$ cat config.mk
export PLATFORM = ihp-sg13g2
export DESIGN_NAME = sd_init_sequencer
export DESIGN_NICKNAME = d
export VERILOG_FILES = /design/src/rtl/sd_init_sequencer.sv
export SDC_FILE = /design/constraint.sdc
export NUM_CORES = 1
export LEC_CHECK = 0
export BUFFER_PORTS_ARGS = -buffer_cell sg13g2_buf_2
export CORE_AREA = 18 18 127 130
export CTS_CLUSTER_SIZE = 7
export DETAILED_ROUTE_END_ITERATION = 10
export DIE_AREA = 0 0 145 148
export GPL_ROUTABILITY_DRIVEN = 0
export PLACE_DENSITY = 0.8
export SLEW_MARGIN = 20
export SYNTH_ARGS = -nofsm -noshare
export SYNTH_HDL_FRONTEND = slang
export SYNTH_SLANG_ARGS = --single-unit
$ cat constraint.sdc
create_clock -name i_clk -period 1.9 [get_ports i_clk]
set_clock_uncertainty 0.1 [all_clocks]
set_input_delay 0.19 -clock i_clk [delete_from_list [all_inputs] [get_ports i_clk]]
set_output_delay 0.19 -clock i_clk [all_outputs]
set_load 0.02 [all_outputs]
$ cat src/rtl/sd_init_sequencer.sv
// sd_init_sequencer: SPI-mode SD card power-up sequencer.
// Drives the card chip select through the dummy-clock and settle windows.
// It then issues CMD0, CMD55/ACMD41 (retried while the card reports idle),
// CMD58 and optionally CMD16 through an external command module.
// Ports:
//   i_clk, i_rst_n                     clock, async active-low reset
//   i_start                            start pulse (honoured in IDLE/DONE/ERROR only)
//   o_sd_cs                            card chip select
//   o_send_cmd/o_cmd_select/o_cmd_arg  one-cycle command request to the command module
//   i_confirm_pin/i_response_status    command module ack/response strobe and R1 status code
//   o_busy/o_init_finished/o_clk_fast  progress and completion
//   o_init_error/o_error_code/o_error_cmd/o_retry_count  failure report and ACMD41 attempts
module sd_init_sequencer #(
    parameter int unsigned DUMMY_CYCLES   = 75,
    parameter int unsigned SETTLE_CYCLES  = 16,
    parameter int unsigned ACMD41_RETRIES = 255,
    parameter logic [31:0] ACMD41_ARG     = 32'h4000_0000,
    parameter bit          USE_CMD16      = 1'b1,
    parameter int unsigned BLOCK_LEN      = 512,
    parameter int unsigned RSP_TIMEOUT    = 65535,
    parameter int unsigned CNT_W          = 16
) (
    input  logic        i_clk,
    input  logic        i_rst_n,
    input  logic        i_start,
    output logic        o_sd_cs,
    output logic        o_send_cmd,
    output logic [2:0]  o_cmd_select,
    output logic [31:0] o_cmd_arg,
    input  logic        i_confirm_pin,
    input  logic [7:0]  i_response_status,
    output logic        o_busy,
    output logic        o_init_finished,
    output logic        o_clk_fast,
    output logic        o_init_error,
    output logic [7:0]  o_error_code,
    output logic [2:0]  o_error_cmd,
    output logic [7:0]  o_retry_count
);

    localparam logic [2:0] NO_CMD = 3'd0;
    localparam logic [2:0] C_CMD0 = 3'd1;
    localparam logic [2:0] C_CMD16 = 3'd2;
    localparam logic [2:0] C_CMD55 = 3'd5;
    localparam logic [2:0] C_CMD58 = 3'd6;
    localparam logic [2:0] C_CMD41 = 3'd7;

    localparam logic [CNT_W-1:0] DUMMY_LAST  = CNT_W'(DUMMY_CYCLES - 1);
    localparam logic [CNT_W-1:0] SETTLE_LAST = CNT_W'(SETTLE_CYCLES - 1);
    localparam logic [CNT_W-1:0] TMO_LAST    = CNT_W'(RSP_TIMEOUT - 1);
    localparam logic [7:0]       RETRY_MAX   = 8'(ACMD41_RETRIES);
    localparam logic [7:0]       ERR_TMO     = 8'hF0;
    localparam logic [7:0]       ERR_RETRY   = 8'hF1;
    localparam logic [7:0]       ST_NO_ERR   = 8'd1;
    localparam logic [7:0]       ST_IDLE     = 8'd2;

    typedef enum logic [3:0] {
        S_IDLE, S_CS_HIGH, S_CS_SETTLE, S_CMD0, S_CMD55,
        S_ACMD41, S_CMD58, S_CMD16, S_DONE, S_ERROR
    } state_t;

    typedef enum logic [2:0] {
        P_SELECT, P_DRIVE, P_WAIT_ACK, P_WAIT_RSP, P_EVAL
    } phase_t;

    function automatic logic [2:0] cmd_code(input state_t s);
        case (s)
            S_CMD0:   cmd_code = C_CMD0;
            S_CMD55:  cmd_code = C_CMD55;
            S_ACMD41: cmd_code = C_CMD41;
            S_CMD58:  cmd_code = C_CMD58;
            S_CMD16:  cmd_code = C_CMD16;
            default:  cmd_code = NO_CMD;
        endcase
    endfunction

    function automatic logic [31:0] cmd_arg(input state_t s);
        case (s)
            S_ACMD41: cmd_arg = ACMD41_ARG;
            S_CMD16:  cmd_arg = 32'(BLOCK_LEN);
            default:  cmd_arg = 32'h0;
        endcase
    endfunction

    state_t            state_q, state_d;
    phase_t            phase_q, phase_d;
    logic [CNT_W-1:0]  cnt_q, cnt_d;
    logic [7:0]        rsp_q, rsp_d;
    logic              cs_q, cs_d, send_q, send_d, busy_q, busy_d;
    logic              fin_q, fin_d, fast_q, fast_d, err_q, err_d;
    logic [2:0]        sel_q, sel_d, ecmd_q, ecmd_d;
    logic [31:0]       arg_q, arg_d;
    logic [7:0]        code_q, code_d, retry_q, retry_d;
    logic              launch, fail, go_done;
    logic [7:0]        fail_code;
    logic              rsp_ok12;

    // State and registered outputs
    always_ff @(posedge i_clk or negedge i_rst_n) begin
        if (!i_rst_n) begin
            state_q <= S_IDLE;
            phase_q <= P_SELECT;
            cnt_q   <= '0;
            rsp_q   <= '0;
            cs_q    <= 1'b1;
            send_q  <= 1'b0;
            sel_q   <= NO_CMD;
            arg_q   <= '0;
            busy_q  <= 1'b0;
            fin_q   <= 1'b0;
            fast_q  <= 1'b0;
            err_q   <= 1'b0;
            code_q  <= '0;
            ecmd_q  <= NO_CMD;
            retry_q <= '0;
        end else begin
            state_q <= state_d;
            phase_q <= phase_d;
            cnt_q   <= cnt_d;
            rsp_q   <= rsp_d;
            cs_q    <= cs_d;
            send_q  <= send_d;
            sel_q   <= sel_d;
            arg_q   <= arg_d;
            busy_q  <= busy_d;
            fin_q   <= fin_d;
            fast_q  <= fast_d;
            err_q   <= err_d;
            code_q  <= code_d;
            ecmd_q  <= ecmd_d;
            retry_q <= retry_d;
        end
    end

    // Next state and next output values
    always_comb begin
        state_d   = state_q;
        phase_d   = phase_q;
        cnt_d     = cnt_q;
        rsp_d     = rsp_q;
        cs_d      = cs_q;
        send_d    = 1'b0;
        sel_d     = sel_q;
        arg_d     = arg_q;
        fin_d     = fin_q;
        fast_d    = fast_q;
        err_d     = err_q;
        code_d    = code_q;
        ecmd_d    = ecmd_q;
        retry_d   = retry_q;
        launch    = 1'b0;
        fail      = 1'b0;
        go_done   = 1'b0;
        fail_code = 8'h00;
        rsp_ok12  = (rsp_q == ST_NO_ERR) || (rsp_q == ST_IDLE);

        case (state_q)
            S_IDLE, S_DONE, S_ERROR: begin
                if (i_start) begin
                    state_d = S_CS_HIGH;
                    cnt_d   = '0;
                    cs_d    = 1'b1;
                    fin_d   = 1'b0;
                    fast_d  = 1'b0;
                    err_d   = 1'b0;
                    code_d  = 8'h00;
                    ecmd_d  = NO_CMD;
                    retry_d = 8'h00;
                end
            end
            S_CS_HIGH: begin
                if (cnt_q == DUMMY_LAST) begin
                    state_d = S_CS_SETTLE;
                    cnt_d   = '0;
                    cs_d    = 1'b0;
                end else begin
                    cnt_d = cnt_q + CNT_W'(1);
                end
            end
            S_CS_SETTLE: begin
                if (cnt_q == SETTLE_LAST) begin
                    state_d = S_CMD0;
                    launch  = 1'b1;
                end else begin
                    cnt_d = cnt_q + CNT_W'(1);
                end
            end
            S_CMD0, S_CMD55, S_ACMD41, S_CMD58, S_CMD16: begin
                case (phase_q)
                    P_SELECT: phase_d = P_DRIVE;
                    P_DRIVE: begin
                        phase_d = P_WAIT_ACK;
                        cnt_d   = '0;
                    end
                    P_WAIT_ACK: begin
                        if (i_confirm_pin) begin
                            sel_d   = NO_CMD;
                            phase_d = P_WAIT_RSP;
                            cnt_d   = '0;
                        end else if (cnt_q == TMO_LAST) begin
                            fail      = 1'b1;
                            fail_code = ERR_TMO;
                        end else begin
                            cnt_d = cnt_q + CNT_W'(1);
                        end
                    end
                    P_WAIT_RSP: begin
                        if (i_confirm_pin) begin
                            rsp_d   = i_response_status;
                            phase_d = P_EVAL;
                        end else if (cnt_q == TMO_LAST) begin
                            fail      = 1'b1;
                            fail_code = ERR_TMO;
                        end else begin
                            cnt_d = cnt_q + CNT_W'(1);
                        end
                    end
                    default: begin
                        // EVAL: any status not listed as success is reported as-is
                        fail      = 1'b1;
                        fail_code = rsp_q;
                        case (state_q)
                            S_CMD0: if (rsp_ok12) begin
                                fail = 1'b0; state_d = S_CMD55; launch = 1'b1;
                            end
                            S_CMD55: if (rsp_ok12) begin
                                fail = 1'b0; state_d = S_ACMD41; launch = 1'b1;
                            end
                            S_ACMD41: begin
                                if (rsp_q == ST_NO_ERR) begin
                                    fail = 1'b0; state_d = S_CMD58; launch = 1'b1;
                                end else if (rsp_q == ST_IDLE) begin
                                    // retry_q already counts the attempt just made
                                    if (retry_q < RETRY_MAX) begin
                                        fail = 1'b0; state_d = S_CMD55; launch = 1'b1;
                                    end else begin
                                        fail_code = ERR_RETRY;
                                    end
                                end
                            end
                            S_CMD58: if (rsp_q == ST_NO_ERR) begin
                                fail = 1'b0;
                                if (USE_CMD16) begin
                                    state_d = S_CMD16; launch = 1'b1;
                                end else begin
                                    go_done = 1'b1;
                                end
                            end
                            default: if (rsp_q == ST_NO_ERR) begin
                                fail = 1'b0; go_done = 1'b1;
                            end
                        endcase
                    end
                endcase
            end
            default: state_d = S_IDLE;
        endcase

        if (fail) begin
            state_d = S_ERROR;
            err_d   = 1'b1;
            code_d  = fail_code;
            ecmd_d  = cmd_code(state_q);
            cs_d    = 1'b1;
            sel_d   = NO_CMD;
        end else if (go_done) begin
            state_d = S_DONE;
            fin_d   = 1'b1;
            fast_d  = 1'b1;
            cs_d    = 1'b0;
            sel_d   = NO_CMD;
        end

        // Entering a command: one-cycle request; ACMD41 attempts counted here, saturating
        if (launch) begin
            phase_d = P_SELECT;
            send_d  = 1'b1;
            sel_d   = cmd_code(state_d);
            arg_d   = cmd_arg(state_d);
            if (state_d == S_ACMD41 && retry_q != 8'hFF) begin
                retry_d = retry_q + 8'd1;
            end
        end

        busy_d = !(state_d inside {S_IDLE, S_DONE, S_ERROR});
    end

    assign o_sd_cs         = cs_q;
    assign o_send_cmd      = send_q;
    assign o_cmd_select    = sel_q;
    assign o_cmd_arg       = arg_q;
    assign o_busy          = busy_q;
    assign o_init_finished = fin_q;
    assign o_clk_fast      = fast_q;
    assign o_init_error    = err_q;
    assign o_error_code    = code_q;
    assign o_error_cmd     = ecmd_q;
    assign o_retry_count   = retry_q;

endmodule

== After elaboration in Yosys (flattened, before gate mapping) ==
Index checks and enable logic that the tools add are counted.
W data, S select, Z words.

* Flip-flop bits (word level): 91
* Latch bits: 0
* RAM bits: 0
* ROM bits: 0
* Memories: 0

* Add/subtract/negate cells: 2
* Multiply operators: 0
* Divide/modulo/power cells: 0
* $lt $le $gt $ge: 1
* Equality and inequality tests: 33
* Shift-type cells: 0
* Multiplexer cells: 93
* Bitwise gates (word level): 0
* Reduce and logical (&&, ||, !) cells: 29

{| class="wikitable"
|+ Operators by type and width
! operator !! number
|-
| $mux W8 || 14
|-
| $mux W16 || 6
|-
| $pmux W16 S4 || 1
|-
| $pmux W31 S2 || 1
|-
| $mux W4 || 12
|-
| $pmux W16 S3 || 1
|-
| $mux W3 || 13
|-
| $mux W1 || 34
|-
| $eq A4 B3 Y1 const B || 8
|-
| $pmux W4 S4 || 2
|-
| $pmux W3 S5 || 2
|-
| $reduce_bool A4 Y1 || 5
|-
| $add A16 B1 Y16 const B || 1
|-
| $eq A16 B16 Y1 const B || 1
|-
| $eq A16 B4 Y1 const B || 1
|-
| $eq A16 B7 Y1 const B || 1
|-
| $eq A4 B4 Y1 const B || 4
|-
| $pmux W8 S2 || 1
|-
| $eq A4 B2 Y1 const B || 3
|-
| $pmux W3 S4 || 1
|-
| $ne A3 B3 Y1 const B || 3
|-
| $reduce_and A3 Y1 || 3
|-
| $add A8 B1 Y8 const B || 1
|-
| $eq A8 B1 Y1 const B || 1
|-
| other kinds (26) || 38
|}

== Logic depth before layout (Yosys ltp) ==
* Depth after elaboration: 13
* Mapped depth: 10

== Worst setup path before layout ==
Ideal clock, no wire load.

* Path kind: reg-to-reg
* From: register rsp_q[6]
* To: register retry_q[2], in the netlist o_retry_count[2]
* Arrival: 1.322 ns
* Required time: 1.678 ns
* Path slack: 0.356 ns
* Stages on the path, launching flop included: 8
* Path buffers: 0
* Period minus slack after synthesis: 1.544 ns
* Cell sequence: dfrbpq_1 > nor4_2 > nand3_1 > a221oi_1 > nor2b_2 > nor4_2 > and2_1 > mux2_1

* Longest elaborated chain between the ends: 12

{| class="wikitable"
|+ Ends and longest elaborated chain
! element !! RTL line !! text
|-
| start: declaration || 88 || <nowiki>logic [7:0] rsp_q, rsp_d;</nowiki>
|-
| start signal: assignment || 120 || <nowiki>rsp_q <= rsp_d;</nowiki>
|-
| $eq A8 B2 Y1 / $eq A8 B1 Y1 (equally long branches) || - ||
|-
| $mux W4 / $logic_or A1 B1 Y1 (equally long branches) || 232, 155 ||
|-
| $mux W4 (on tied branches) || 230, 223, 226 ||
|-
| $pmux W4 S4 || 222 || <nowiki>case (state_q)</nowiki>
|-
| $mux W4 || 189 || <nowiki>case (phase_q)</nowiki>
|-
| $pmux W4 S4 || 157 || <nowiki>case (state_q)</nowiki>
|-
| $mux W4 || 266 || <nowiki>end else if (go_done) begin</nowiki>
|-
| $mux W4 || 259 || <nowiki>if (fail) begin</nowiki>
|-
| $eq A4 B3 Y1 || 280 || <nowiki>if (state_d == S_ACMD41 && retry_q != 8'hFF) begin</nowiki>
|-
| $logic_and A1 B1 Y1 || 280 ||
|-
| $mux W8 || 280 ||
|-
| $mux W8 * || 275 || <nowiki>if (launch) begin</nowiki>
|-
| via retry_d[2] || 93 || <nowiki>logic [7:0] code_q, code_d, retry_q, retry_d;</nowiki>
|-
| end signal: assignment || 131 || <nowiki>retry_q <= retry_d;</nowiki>
|-
| end: declaration || 93 ||
|}

The timed path passes the listed nets; every way through them passes the cells marked *.
A chain may end at the register's enable or synchronous reset.

== Final worst setup path ==
* From: register state_q[1]
* To: register retry_q[4], in the netlist o_retry_count[4]

* Longest elaborated chain between the ends: 12

{| class="wikitable"
|+ Ends and longest elaborated chain
! element !! RTL line !! text
|-
| start: declaration || 85 || <nowiki>state_t state_q, state_d;</nowiki>
|-
| start signal: assignment || 117 || <nowiki>state_q <= state_d;</nowiki>
|-
| $mux W4 || 234 || <nowiki>if (retry_q < RETRY_MAX) begin</nowiki>
|-
| $mux W4 || 232 || <nowiki>end else if (rsp_q == ST_IDLE) begin</nowiki>
|-
| $mux W4 || 230 || <nowiki>if (rsp_q == ST_NO_ERR) begin</nowiki>
|-
| $pmux W4 S4 || 222 ||
|-
| $mux W4 || 189 ||
|-
| $pmux W4 S4 || 157 ||
|-
| $mux W4 || 266 ||
|-
| $mux W4 || 259 ||
|-
| $eq A4 B3 Y1 || 280 ||
|-
| $logic_and A1 B1 Y1 || 280 ||
|-
| $mux W8 || 280 ||
|-
| $mux W8 * || 275 ||
|-
| via retry_d[4] || 93 ||
|}

Marked as above.

==> metrics.yaml <==
status:
  run_status: "complete, but fails checks"
  violations: "max-fanout violations"
drt:
  wl_per_cell_um: 24.9
  routed_wl_um: 12800
  drc: 0
  wl_metal2_um: 6210
  routed_via_density: 6.30
  drt_first_iter_violations: 315
  route.metal3.wl_um: 5920
  dr_wl_metal4_um: 673
  top_layer_used: "Metal5"
  ant_nets: 0
  dr.pass1.iters: 4
  route.vias.total: 3246
power:
  power.switching_w: 0.000610
  p_leak_nw: 318
  vdd_drop_max_v: 0.00551
  power_density_mw_per_mm2: 425
  p_comb_share_pct: 10.6
  swShare_pct: 18.9
  power_frac_clock_pct: 30.6
  p_total_w: 0.00322
  power_frac_seq_pct: 58.8
  p_int_w: 0.00261
sta:
  fmax_mhz: 565
  tightestPinTransition_ns: 0.374
  hold_violations: 0
  fin_crit_sh_pct: 93.2
  slew_viol_final: 0
  drv_fanout: 1
  setup_viol: 0
  fin_hold_ws_ns: 0.0338
  slew-limit-headroom_pct: 85.1
  fin_crit_ns: 1.77
cells_and_area:
  mostFrequentLayoutCells: "dfrbpq_1 (61), nor2_1 (45), buf_2 (43)"
  areaGrowthSynthToFinish_pct: 16.4
  final_common_cell: "dfrbpq_1"
  layout.cells.non_filler: 515
  drive_gt1_share_pct: 13.6
  fin_area_mm2: 0.00757
  antennaDiodeCount: 0
  nets: 526
worst_setup_path:
  cp_top_family: "compound AO/OA/AOI/OAI gates"
  r2r-end: "o_retry_count[4]$_DFF_PN0_"
  crit_buf_inv: 1
  rr_worst_depth: 8
  start_kind: "flop"
  worstSetupPathType: "reg -> reg"
  critPathArrivalTime_ns: 1.88
  reg2reg_setup_slack_ns: 0.13
  crit_path_end_kind: "flop"
  endpoint: "o_retry_count[4]$_DFF_PN0_"
  startpoint: "state_q[1]$_DFF_PN0_"
  required_ns: 2.00
  critPathSlowestCell: "dfrbpq_1"
  cp.depth: 8
  rr_startpoint: "state_q[1]$_DFF_PN0_"
  path_cells: "nand2_1 -> nor2_1 -> a221oi_1 -> o21ai_1 -> a21o_1 -> buf_1 -> nand4_1 -> nand3b_1"
  crit_fanout: 8
  max_stage_delay_ns: 0.27
yosys:
  netlist_instances: 421
  synth_seq_cells: 61
  synth-main-ff-cell: "dfrbpq_1"
  synth-seq-area-share_pct: 46.0
  yosysWarnings: 1
  avgSynthCellArea_um2: 15.4
  ys_types: 34
  netlist_area_mm2: 0.00650
die:
  die_x_um: 145
  coreArea_mm2: 0.0119
  tap-cell-count: 0
  ioPinCount: 72
  die-area_mm2: 0.0215
  initial_core_util_pct: 54.7
  die_h_um: 148
  rows: 29
grt:
  antenna_found_initial: 0
  grt_pass1_vias: 3337
  grt_max_degree: 17
  grt_pass1_wl_um: 20700
  gr-usage-all-layers_pct: 8.48
  grt_overflow: 0
cts:
  cts_sinks: 61
  root_buffer: "buf_4"
  clockBufferDepth: 2
  cts_buffers: 17
  path_clk_slew_ns: 0.03
  cts_tree: "done"
  cts_max_level: 4
  clk_latency_ns: 0.33
worst_hold_path:
  hp-class: "in -> reg"
flow_run:
  maxCapViolCount: 0
placement:
  io_buffers: 41
  dp_cells: 484
  placed_cell_area_mm2: 0.00698
  post-dp-hpwl_um: 10100
[layer usage]
layer	vias up	global-route usage, %
Metal5	-	0
Metal4	2	0.308
Metal3	118	13.5
Metal2	1472	21.2
Metal1	1654	-
[worst min-delay path, cell delays in order]
cell and delay, ns:
buf_2 0.07, nor2_1 0.05, a21o_1 0.11
[how the worst min path moves through the flow]
stage | from | endpoint | slack [ns] | depth (start not counted)
after floorplan | o_sd_cs$_DFFE_PN1P_ | o_sd_cs$_DFFE_PN1P_ | 0.16 | 2
after global placement | o_clk_fast$_DFF_PN0_ | o_clk_fast$_DFF_PN0_ | 0.17 | 2
after detailed placement | o_init_finished$_DFF_PN0_ | o_init_finished$_DFF_PN0_ | 0.18 | 2
after CTS | i_start | state_q[3]$_DFF_PN0_ | 0.02 | 3
after global routing | i_start | state_q[3]$_DFF_PN0_ | 0.02 | 3
final | i_start | state_q[3]$_DFF_PN0_ | 0.03 | 3
[power by group through the flow]
| stage | registers, W | logic, W | clock network, W |
|---|---|---|---|
| finish | 0.00189 | 0.000341 | 0.000984 |
| global route | 0.00190 | 0.000380 | 0.00106 |
| CTS | 0.00189 | 0.000338 | 0.00101 |
| detailed placement | 0.00191 | 0.000323 | 0 |
| global placement | 0.00191 | 0.000312 | 0 |
| floorplan | 0.00191 | 0.000216 | 0 |
[sequential cells by signal, summed over array words and instances, names as in the netlist, 2 cells and up]
signal and count:
phase_q 3, rsp_q 8, o_retry_count 8, o_error_code 8, o_cmd_arg 2, cnt_q 16
state_q 4, o_cmd_select 3, o_error_cmd 3
[cells by family after synthesis]
family          count (synthesis)  synth area share (%)
flops                          61                  46.0
simple gates                  205                  28.7
compound gates                 63                  10.3
xor+xnor                       21                  4.69
mux                            11                  3.13
buf+inv                        59                  7.09
other cells                     1                 0.112
[Yosys cell counts, drive strengths merged, types with 8 or more instances]
cell	count	area share, %
a21o	13	2.5
a21oi	13	1.8
a221oi	8	1.8
and2	12	1.7
buf	45	5.9
dfrbpq	61	46
inv	14	1.2
mux2	11	3.1
nand2	29	3.2
nand2b	10	1.6
nand3	42	5.9
nand4	16	2.7
nor2	45	5.0
nor2b	8	1.2
nor3	15	2.1
nor4	9	2.0
o21ai	25	3.5
xor2	16	3.6
[timing repair]
item,4_1_cts,5_1_grt
hold buffers,10,0
gates resized for setup,0,1
endpoints found under the hold margin,11,0
endpoints found under the setup margin,0,9
setup buffers,0,1
[per-stage QoR]
stage	worst slack, ns	util [%]	TNS (ns)
floorplan	0.356	-	0
global placement	0.167	58.7	0
detailed placement	0.0568	58.7	0
CTS	0.0542	63.5	0
global route	-0.00110	63.7	-0.00110
finish	0.129	63.7	0
[cell type report]
| cell class | instances | area, um^2 |
|---|---|---|
| Fill cell | 588 | 4320 |
| Sequential cell | 61 | 2990 |
| Clock inverter | 3 | 16.3 |
| Inverter | 14 | 76.2 |
| Tie cell | 30 | 218 |
| Clock buffer | 17 | 392 |
| Multi-Input combinational cell | 300 | 3060 |
| Timing Repair Buffer | 90 | 822 |
No activity file was read; power rests on OpenSTA's default activity.
